**src/rtl/pc_sequencer.sv**
```systemverilog
// pc_sequencer -- fetch-stage program-counter controller.
//
// Drives pcsel / pc_en / targaddr into the PC register and handshakes with
// instruction memory. A control-flow redirect that arrives while a fetch is
// still in flight is parked in pending registers until imem_ready, and
// wrong-path fetches are flushed. halt_req stops fetching until reset.
//
// Optional feature macro: BRANCH_STATS_EN (saturating redirect counter on
// taken_cnt; tied to zero when undefined).
//
// Ports:
//   clock        rising-edge clock
//   reset        asynchronous active-low reset
//   stall_i      hazard stall, hold PC
//   br_valid     control-flow instruction resolved this cycle
//   br_kind      00 cond branch, 01 JALR, 11 JAL
//   br_taken     cond-branch outcome
//   br_target    offset (branch/JAL) or absolute address (JALR)
//   halt_req     stop fetching
//   imem_ready   imem returns the word at the current PC
//   imem_req     fetch request
//   pc_en        PC loads next value on this edge
//   pcsel        00 +1, 10 branch, 01 JALR, 11 JAL
//   targaddr     redirect target, valid while pc_en=1
//   fetch_valid  returned word is on-path
//   flush        kill younger instructions, one cycle per redirect
//   halted       sequencer halted
//   taken_cnt    redirects applied (stats build only)
module pc_sequencer #(
  parameter int unsigned n    = 32,
  parameter int unsigned CNTW = 16
) (
  input  logic            clock,
  input  logic            reset,
  input  logic            stall_i,
  input  logic            br_valid,
  input  logic [1:0]      br_kind,
  input  logic            br_taken,
  input  logic [n-1:0]    br_target,
  input  logic            halt_req,
  input  logic            imem_ready,
  output logic            imem_req,
  output logic            pc_en,
  output logic [1:0]      pcsel,
  output logic [n-1:0]    targaddr,
  output logic            fetch_valid,
  output logic            flush,
  output logic            halted,
  output logic [CNTW-1:0] taken_cnt
);

  typedef enum logic [1:0] {RUN, REDIR, HALT} state_t;

  state_t       state, state_nxt;
  logic [1:0]   pend_sel;
  logic [n-1:0] pend_targ;
  logic         pend_ld;
  logic         redirect;
  logic [1:0]   redir_sel;

  assign redirect = br_valid & (br_taken | (br_kind != 2'b00));

  always_comb begin
    unique case (br_kind)
      2'b00:   redir_sel = 2'b10;
      2'b01:   redir_sel = 2'b01;
      default: redir_sel = 2'b11;
    endcase
  end

  // Outputs are held at zero while reset is asserted, so they are gated by
  // reset here rather than depending only on the (already reset) state.
  always_comb begin
    state_nxt   = state;
    pend_ld     = 1'b0;
    imem_req    = 1'b0;
    pc_en       = 1'b0;
    pcsel       = 2'b00;
    targaddr    = '0;
    fetch_valid = 1'b0;
    flush       = 1'b0;
    halted      = 1'b0;
    if (reset) begin
      unique case (state)
        RUN: begin
          imem_req = 1'b1;
          if (halt_req) begin
            flush     = 1'b1;
            state_nxt = HALT;
          end else if (redirect) begin
            flush = 1'b1;
            if (imem_ready) begin
              pc_en    = 1'b1;
              pcsel    = redir_sel;
              targaddr = br_target;
            end else begin
              pend_ld   = 1'b1;
              state_nxt = REDIR;
            end
          end else if (!stall_i) begin
            pc_en       = imem_ready;
            fetch_valid = imem_ready;
          end
        end
        REDIR: begin
          imem_req = 1'b1;
          if (halt_req) begin
            state_nxt = HALT;
          end else if (imem_ready) begin
            pc_en     = 1'b1;
            pcsel     = pend_sel;
            targaddr  = pend_targ;
            state_nxt = RUN;
          end
        end
        HALT: begin
          halted = 1'b1;
        end
        default: state_nxt = RUN;
      endcase
    end
  end

  always_ff @(posedge clock or negedge reset) begin
    if (!reset) begin
      state     <= RUN;
      pend_sel  <= '0;
      pend_targ <= '0;
    end else begin
      state <= state_nxt;
      if (pend_ld) begin
        pend_sel  <= redir_sel;
        pend_targ <= br_target;
      end
    end
  end

  // The front end was already flushed when REDIR was entered, so no younger
  // control-flow instruction can legitimately resolve here.
  always_ff @(posedge clock) begin
    if (reset && state == REDIR)
      assert (!br_valid) else $error("pc_sequencer: br_valid asserted while redirect pending");
  end

`ifdef BRANCH_STATS_EN
  logic [CNTW-1:0] cnt;

  always_ff @(posedge clock or negedge reset) begin
    if (!reset)
      cnt <= '0;
    else if (pc_en && pcsel != 2'b00 && cnt != '1)
      cnt <= cnt + 1'b1;
  end

  assign taken_cnt = cnt;
`else
  assign taken_cnt = '0;
`endif

endmodule
```
**config.mk**
```make
export PLATFORM = asap7
export DESIGN_NAME = pc_sequencer
export DESIGN_NICKNAME = d
export VERILOG_FILES = /design/src/rtl/pc_sequencer.sv
export SDC_FILE = /design/constraint.sdc
export NUM_CORES = 1
export LEC_CHECK = 0
export BUFFER_PORTS_ARGS = -buffer_cell BUFx2_ASAP7_75t_R
export CAP_MARGIN = 20
export CORE_AREA = 1.5 1.5 11.8 8
export CORNER = BC
export CTS_CLUSTER_DIAMETER = 20
export CTS_CLUSTER_SIZE = 25
export DETAILED_ROUTE_END_ITERATION = 6
export DIE_AREA = 0 0 13.3 9.5
export PLACE_DENSITY_LB_ADDON = 0.2
export SLEW_MARGIN = 10
export SYNTH_ARGS = -nofsm -noshare
export SYNTH_HDL_FRONTEND = slang
export SYNTH_SLANG_ARGS = --single-unit
```
**constraint.sdc**
```tcl
# times in ps, capacitances in fF
create_clock -name clock -period 330 [get_ports clock]
set_clock_uncertainty 15 [all_clocks]
set_input_delay 16.5 -clock clock [delete_from_list [all_inputs] [get_ports clock]]
set_output_delay 16.5 -clock clock [all_outputs]
set_load 2 [all_outputs]
```
==> impl_metrics.json, run 1 <==
{
  "status": "finished clean",
  "finalPower_w": 0.0006368,
  "ir_worst_vdd_mv": 7.380,
  "path_class": "reg -> out",
  "ys_seq_elements": 36,
  "drive_gt1_share_pct": 56.87,
  "clock_power_share_pct": 16.0,
  "first_global_vias": 2725,
  "timing.max_slew.rel_slack_pct": 53.88,
  "ys_types": 21,
  "cts_resized": 0,
  "r2r_end": "pend_targ[7]",
  "synth_area_um2": 31.19,
  "stdcell_count": 461,
  "synth_area_leaders": "DFFASRHQNx1, AO32x1, AND2x2",
  "start_util_pct": 48.95,
  "dp_cells": 381,
  "io_buffers": 79,
  "clkSlewWorstSetupHoldPaths_ps": 24,
  "grt_pass1_wl_mm": 1.260,
  "cts_sinks": 36,
  "synth_comb_area_leader": "compound AO/OA/AOI/OAI gates",
  "cts_made_buffers": 5,
  "ctsRootBufferMaster": "BUFx2",
  "wl_m3_um": 355,
  "fillers": 374,
  "ff2ff_path_depth": 4,
  "nets": 455,
  "min_period_over_period_pct": 90.84,
  "worstPathMaxFanout": 33,
  "p_leak_nw": 22.57,
  "layout_commonest_cell": "BUFx2",
  "cell_internal_pwr_w": 0.0004430,
  "row_count": 23,
  "clkLatencyLatePin_ps": 38,
  "viasPerCell": 6.347,
  "synth_fa_ha_area_share_pct": 0,
  "synthSimpleGateAreaFrac_pct": 15.05,
  "drt_iter0_drc": 129,
  "wl_m4_um": 92,
  "fp.dieArea_um2": 126.4,
  "netSwitchingFraction_pct": 30.44,
  "final_cell_mix": "BUFx2, INVx1, AND2x2, DFFASRHQNx1, TIEHIx1",
  "syn_to_final_growth_pct": 40.39,
  "hp-class": "in -> async",
  "pin_count": 96,
  "arrival_ps": 268,
  "track_usage_pct": 7.643,
  "ant_nets": 0,
  "critPathLaunchType": "register",
  "powerDensity_nw_per_um2": 14550,
  "period_needed_ps": 299.8,
  "worstPathRequired_ps": 299,
  "first_pass_iters": 4,
  "coreArea_um2": 63.71,
  "rrSetupSlack_ps": 90,
  "grt_max_degree": 77,
  "n_antenna_cell": 0,
  "synth-xor-area-share_pct": 0,
  "rsz0062_at_grt": "no",
  "m2_length_um": 297,
  "wl_per_cell_um": 1.744,
  "grt-ovfl-total": 0,
  "cts.path.max_buffers": 2,
  "reg2reg_from": "state[0]",
  "seqPwrFrac_pct": 46.5,
  "cts_tree": "done",
  "drcViolationCount": 0,
  "die_w_um": 13.30,
  "setup_tns_ps": 0,
  "endpoint_kind": "output port",
  "hold_viol": 0,
  "cap_violations": 0,
  "ctsHtreeMaxLevel": 2,
  "ys_seq_area_share_pct": 43.76,
  "drt_wl_total_um": 804,
  "place_congestion": 0.5002,
  "die_y_um": 9.500,
  "syn_avg_cell_area_um2": 0.1316,
  "synth_compound_gate_area_share_pct": 25.99,
  "yosys.area.top_type_share_pct": 43.76,
  "max_freq_ghz": 3.336,
  "dr_total_vias": 2926,
  "tightest_slew_ps": 147.6,
  "switching_power_w": 0.0001938,
  "syn_inst": 237,
  "yosysTopAreaCell": "DFFASRHQNx1",
  "final_max_slew_viol_count": 0,
  "p_comb_share_pct": 37.6,
  "finalSetupViolations": 0,
  "dpl.hpwl_um": 536.1,
  "synth_warnings": 1
}
==> cell usage after synthesis <==
| library cell | number |
|---|---|
| AO21x1 | 5 |
| TIELOx1 | 1 |
| AND4x1 | 2 |
| BUFx2 | 26 |
| OR2x2 | 3 |
| OR3x1 | 1 |
| AO21x2 | 30 |
| AND5x2 | 1 |
| BUFx6f | 6 |
| AND2x2 | 36 |
| OA211x2 | 1 |
| AND3x1 | 6 |
| OA31x2 | 1 |
| TIEHIx1 | 1 |
| OA21x2 | 3 |
| OAI21x1 | 1 |
| INVx1 | 41 |
| NAND2x1 | 2 |
| AO32x1 | 33 |
| DFFASRHQNx1 | 36 |
| INVx4 | 1 |
==> logic make-up (layout without fill, tap and decap cells) <==
group,Yosys count,in the layout
simple gates,51,51
compound gates,74,74
other cells,2,52
flops,36,36
buf+inv,74,202
==> worst max path at each step <==
| stage | startpoint | endpoint | slack [ps] | cells past startpoint |
|---|---|---|---|---|
| after CTS | state[1] | targaddr[19] | 34 | 4 |
| after global routing | state[1] | targaddr[22] | 18 | 4 |
| after global placement | state[1] | targaddr[26] | 83 | 4 |
| after detailed placement | state[1] | targaddr[29] | 79 | 4 |
| final | state[1] | targaddr[22] | 30 | 4 |
| after floorplan | state[1] | targaddr[10] | 139 | 4 |
==> state kept, by name, summed over array words and instances (netlist names) <==
register,count
pend_targ,32
pend_sel,2
state,2
==> metrics by stage <==
step	setup slack (ps)	area [um2]	hold slack, ps	utilization, %
floorplan	138.9	33.37	-15.40	-
global placement	82.99	37.79	27.83	59.31
detailed placement	79.40	37.79	28.66	59.31
CTS	34.08	43.78	5.404	68.72
global route	17.78	43.78	5.264	68.72
finish	30.21	43.78	5.215	68.72
==> power groups by stage <==
stage / combinational, W / clock (W) / sequential, W
final: 0.000239 / 0.000102 / 0.000296
after global routing: 0.000250 / 0.000109 / 0.000300
after CTS: 0.000238 / 0.000104 / 0.000296
after detailed placement: 0.000218 / 0 / 0.000301
after global placement: 0.000217 / 0 / 0.000299
after floorplan: 0.000185 / 0 / 0.000298
==> repair_timing <==
action                    CTS  global route
hold endpoints to repair   50             0
hold buffers               72             0
setup buffers               0             0
==> final cells by class <==
| class | count | area [um2] | area share [%] |
|---|---|---|---|
| Sequential cell | 36 | 13.65 | 31.17 |
| Multi-Input combinational cell | 125 | 12.80 | 29.24 |
| Timing Repair Buffer | 152 | 11.10 | 25.34 |
| Tie cell | 52 | 2.274 | 5.195 |
| Inverter | 42 | 1.881 | 4.296 |
| Tap cell | 46 | 1.341 | 3.064 |
| Clock buffer | 7 | 0.6707 | 1.532 |
| Clock inverter | 1 | 0.07290 | 0.1665 |
==> per-layer routing <==
layer / part of all wire (%) / track usage [%] / up-vias
M2: 37 / 16.98 / 1530
M3: 44 / 13.73 / 238
M6: 0 / 0 / 0
M5: 7.3 / 3.700 / 2
M7: 0 / 0 / -
M1: - / - / 1092
M4: 11 / 3.222 / 64
==> critical path, cell delays in order, from the launching register on <==
cell and delay, ps:
DFFASRHQNx1 59, AND3x1 35, AND3x1 77, AO32x1 37
BUFx2 17
(Power assumes the default switching activity.)
==> inputs of run 2 (changes only) <==
- CORE_AREA: 1.5 1.5 11.8 8 -> 1.5 1.5 11.5 7.7
- DIE_AREA: 0 0 13.3 9.5 -> 0 0 13 9.2
==> run 2 against run 1 <==
Sequential power hardly changed. Sequential cell count stayed put. Hold slack worse by 4.3 ps. Critical path depth stayed put. Global-route usage is 0.57 points higher. Design area is 0.13% lower. Register-to-register slack better by 4 ps. Largest cell class unchanged.
==> impl_metrics.json, run 2 (same netlist as run 1, synthesis figures left out) <==
{
  "die_w_um": 13,
  "r2r_end": "pend_targ[6]",
  "critical_path_buf_inv_count": 1,
  "crit_family": "simple AND/OR/NAND/NOR gates",
  "setup_tns_ps": 0,
  "cts_setup_buffers": 0,
  "status": "finished clean",
  "period_needed_ps": 303.8,
  "ctsRootBufferMaster": "BUFx2",
  "grt-ovfl-total": 0,
  "clkLatencyLatePin_ps": 39,
  "pre_cts_ws_ps": 78.29,
  "io_buffers": 79,
  "first_pass_iters": 4,
  "reg2reg_from": "state[0]",
  "ctsHtreeMaxLevel": 2,
  "final_cell_mix": "BUFx2, INVx1, AND2x2, DFFASRHQNx1, TIEHIx1",
  "arrival_ps": 272,
  "cts_tree": "done",
  "n_antenna_cell": 0,
  "layout_commonest_cell": "BUFx2",
  "path_class": "reg -> out",
  "reg_top3": "pend_targ x32, pend_sel x2, state x2",
  "ant_nets": 0,
  "grt_max_degree": 77,
  "fin_util_pct": 74.09,
  "first_global_vias": 2668,
  "final_max_slew_viol_count": 0,
  "wl_per_cell_um": 1.769,
  "regMostFlops": "pend_targ",
  "drcViolationCount": 0,
  "crit_top_cell": "AND3x1",
  "coreArea_um2": 59.02,
  "critPathLaunchType": "register",
  "place_congestion": 0.5076,
  "max_freq_ghz": 3.292,
  "drt_iter0_drc": 165,
  "start_util_pct": 52.84,
  "drive_gt1_share_pct": 56.87,
  "die_y_um": 9.200,
  "clkSlewWorstSetupHoldPaths_ps": 25,
  "rsz0062_at_grt": "no",
  "timing.max_slew.rel_slack_pct": 52.45,
  "track_usage_pct": 8.214,
  "drt_wl_total_um": 812,
  "fin_ws_ps": 26.20,
  "powerDensity_nw_per_um2": 14600,
  "pin_count": 96,
  "nets": 455,
  "row_count": 22,
  "viasPerCell": 6.322,
  "cts.path.max_buffers": 2,
  "worstPathRequired_ps": 299,
  "stdcell_count": 459,
  "rrSetupSlack_ps": 94,
  "crit_slowest_cell": "AND3x1",
  "p_leak_nw": 22.57,
  "grt_pass1_wl_mm": 1.285,
  "min_period_over_period_pct": 92.06,
  "syn_to_final_growth_pct": 40.20,
  "finalSetupViolations": 0,
  "cap_violations": 0,
  "ff2ff_path_depth": 4,
  "ir_worst_vdd_mv": 6.622,
  "tightest_slew_ps": 152.2,
  "worstPathMaxFanout": 33,
  "dpl.hpwl_um": 517.3,
  "dp_cells": 379,
  "largest_reg_flops": 32,
  "fp.dieArea_um2": 119.6,
  "finalPower_w": 0.0006383,
  "critPathMaxStageDelay_ps": 79,
  "dr_total_vias": 2902,
  "crit_chain": "AND3x1, AND3x1, AO32x1, BUFx2",
  "endpoint_kind": "output port",
  "hp-class": "in -> async",
  "cts_made_buffers": 5,
  "hold_viol": 0,
  "cts_sinks": 36
}
-- run 2: final cells by class --
class                      count  area [um2]
fill                         312       15.29
multi-input combinational    125       12.80
clock buffer                   7      0.6707
clock inverter                 1     0.07290
sequential                    36       13.65
tie                           52       2.274
timing repair buffer         152       11.10
inverter                      42       1.881
tap                           44       1.283
-- run 2: through the flow --
stage	hold WS [ps]	area, um2
final	0.9510	43.73
after global placement	28.47	37.73
after floorplan	-15.40	33.37
after detailed placement	28.50	37.73
after global routing	5.240	43.73
after CTS	5.362	43.73
-- run 2: metal layers --
layer | wire length, um | global-route usage (%)
M3 | 364 | 14.61
M2 | 297 | 18.40
M5 | 55 | 4.201
M4 | 94 | 3.395
M7 | 0 | 0
M6 | 0 | 0
-- run 2: how the worst max path moves through the flow --
stage                     slack [ps]            to  startpoint  cells past startpoint
after floorplan                  139  targaddr[10]    state[1]                      4
after global placement            81  targaddr[19]    state[1]                      4
after detailed placement          78  targaddr[15]    state[1]                      4
after CTS                         33  targaddr[18]    state[1]                      4
after global routing              19  targaddr[18]    state[1]                      4
final                             26  targaddr[15]    state[1]                      4
-- run 2: report_power, final --
| group | internal [W] | total [W] | leakage (nW) | switching, W |
|---|---|---|---|---|
| clock network | 0.0000464 | 0.000104 | 0.538 | 0.0000574 |
| logic | 0.000128 | 0.000239 | 18.0 | 0.000110 |
| registers | 0.000268 | 0.000296 | 4.02 | 0.0000274 |
| total | 0.000443 | 0.000638 | 22.6 | 0.000195 |
-- run 2: repair_timing --
| item | 4_1_cts | 5_1_grt |
|---|---|---|
| hold endpoints to repair | 66 | 0 |
| hold buffers | 72 | 0 |
| gates resized for setup | 0 | 0 |
-- run 2: worst reg2reg max path, stage delays in order (launching register included) --
cell and delay [ps]:
DFFASRHQNx1 46, AND2x2 23, AND5x2 66, INVx4 48, AO21x2 35
==> inputs of run 3 (changes only) <==
- BUFFER_PORTS_ARGS: -buffer_cell BUFx2_ASAP7_75t_R -> not set
- CAP_MARGIN: 20 -> 25
- CORE_AREA: 1.5 1.5 11.5 7.7 -> 1.5 1.5 11.4 7.7
- DIE_AREA: 0 0 13 9.2 -> 0 0 12.9 9.2
- DONT_BUFFER_PORTS: not set -> 1
==> run 3 against run 2 <==
Global-route usage fell by 0.24 points. Design area fell by 6.5%. Via count fell by 5.7%. Register-to-register slack got worse by 18 ps. Sequential power barely moved. Sequential share of layout area rose by 2.2 points.
==> impl_metrics.json, run 3 (same netlist as run 1, synthesis figures left out) <==
{
  "rsz0062_at_grt": "no",
  "regMostFlops": "pend_targ",
  "drcViolationCount": 0,
  "track_usage_pct": 7.972,
  "fin_area_um2": 40.88,
  "hp-class": "in -> reg",
  "critPathMaxStageDelay_ps": 77,
  "finalSetupViolations": 0,
  "m2_length_um": 270,
  "layout_commonest_cell": "BUFx2",
  "cts_tree": "done",
  "cts_hold_buf": 101,
  "die_w_um": 12.90,
  "ctsHtreeMaxLevel": 2,
  "first_global_vias": 2492,
  "cap_violations": 0,
  "start_util_pct": 53.13,
  "min_period_over_period_pct": 88.50,
  "row_count": 22,
  "powerDensity_nw_per_um2": 16970,
  "pre_cts_ws_ps": 90.09,
  "drt_iter0_drc": 73,
  "dpl.hpwl_um": 480.9,
  "nets": 416,
  "fp.dieArea_um2": 118.7,
  "fin_ws_ps": 37.94,
  "crit_chain": "AND3x1, AND3x1, AO32x1",
  "syn_to_final_growth_pct": 31.09,
  "cts_sinks": 36,
  "crit_top_cell": "AND3x1",
  "p_leak_nw": 20.87,
  "ant_nets": 0,
  "ir_worst_vdd_mv": 7.707,
  "final_cell_mix": "BUFx2, INVx1, AND2x2, DFFASRHQNx1, TIEHIx1",
  "final_max_slew_viol_count": 0,
  "reg_top3": "pend_targ x32, pend_sel x2, state x2",
  "ctsRootBufferMaster": "BUFx2",
  "max_freq_ghz": 3.424,
  "hold_viol": 0,
  "wl_per_cell_um": 1.869,
  "stdcell_count": 420,
  "grt_max_degree": 39,
  "first_pass_iters": 4,
  "cts_setup_buffers": 0,
  "dr.max_layer_used": "M5",
  "viasPerCell": 6.514,
  "drt_wl_total_um": 785,
  "pin_count": 96,
  "coreArea_um2": 58.70,
  "die_y_um": 9.200,
  "clkLatencyLatePin_ps": 39,
  "timing.max_slew.rel_slack_pct": 54.72,
  "place_area_um2": 31.89,
  "cts.path.max_buffers": 2,
  "clkSlewWorstSetupHoldPaths_ps": 26,
  "grt_pass1_wl_mm": 1.239,
  "dr_total_vias": 2736,
  "grt-ovfl-total": 0,
  "crit_slowest_cell": "AND3x1",
  "tightest_slew_ps": 144.9,
  "worstPathMaxFanout": 33,
  "period_needed_ps": 292.1,
  "drive_gt1_share_pct": 52.39,
  "wl_m4_um": 133,
  "place_congestion": 0.5093,
  "setup_tns_ps": 0,
  "arrival_ps": 261,
  "endpoint_kind": "output port",
  "largest_reg_flops": 32,
  "n_antenna_cell": 0,
  "cts_made_buffers": 5,
  "fillers": 325,
  "path_class": "reg -> out",
  "status": "finished clean",
  "dp_cells": 299,
  "cts_resized": 0,
  "io_buffers": 0,
  "critPathLaunchType": "register",
  "worstPathRequired_ps": 299,
  "wl_m3_um": 329
}
-- run 3: area by class of cell --
cell class / count / area (um2) / area share (%)
Clock buffer: 6 / 0.5978 / 1.462
Clock inverter: 2 / 0.1604 / 0.3923
Inverter: 42 / 1.881 / 4.601
Multi-Input combinational cell: 125 / 12.80 / 31.31
Sequential cell: 36 / 13.65 / 33.38
Tap cell: 44 / 1.283 / 3.138
Tie cell: 52 / 2.274 / 5.563
Timing Repair Buffer: 113 / 8.238 / 20.15
-- run 3: per-stage QoR --
| stage | hold slack, ps | power (W) | util (%) |
|---|---|---|---|
| finish | 4.660 | 0.0006937 | 69.65 |
| global route | 2.311 | 0.0007182 | 69.65 |
| CTS | -25.91 | 0.0006841 | 68.16 |
| detailed placement | -13.67 | 0.0004916 | 54.32 |
| global placement | -14.09 | 0.0004890 | 54.32 |
| floorplan | -15.40 | 0.0004831 | - |
-- run 3: worst max-delay path: cells and delay by family, from the launching register on --
kind | cells | cell delay [ps]
and+or+nand+nor | 2 | 111
DFF | 1 | 59
AOI/OAI and AO/OA | 1 | 43
-- run 3: where the power goes --
part / switching, W / leakage, nW / total, W / internal, W
Sequential: 0.0000266 / 4.02 / 0.000295 / 0.000268
Combinational: 0.000122 / 16.3 / 0.000296 / 0.000174
Clock: 0.0000584 / 0.560 / 0.000103 / 0.0000446
Total: 0.000207 / 20.9 / 0.000694 / 0.000487
-- run 3: path summary, 6_finish.rpt --
| check | cells after the start | slack, ps | startpoint | endpoint |
|---|---|---|---|---|
| hold / removal | 4 | 5 | br_valid | state[0] |
| setup reg to reg | 5 | 76 | state[0] | pend_targ[1] |
| max in group asynchronous | 5 | 233 | reset | pend_targ[17] |
| setup / recovery | 3 | 38 | state[1] | targaddr[17] |
| hold reg to reg | 3 | 46 | pend_sel[0] | pend_sel[0] |
| min in group asynchronous | 4 | 6 | reset | pend_sel[1] |
-- run 3: per-layer routing --
| metal | track usage (%) | vias to the layer above |
|---|---|---|
| M7 | 0 | - |
| M1 | - | 1014 |
| M2 | 17.23 | 1400 |
| M4 | 5.109 | 53 |
| M6 | 0 | 0 |
| M5 | 3.124 | 0 |
| M3 | 14.07 | 269 |
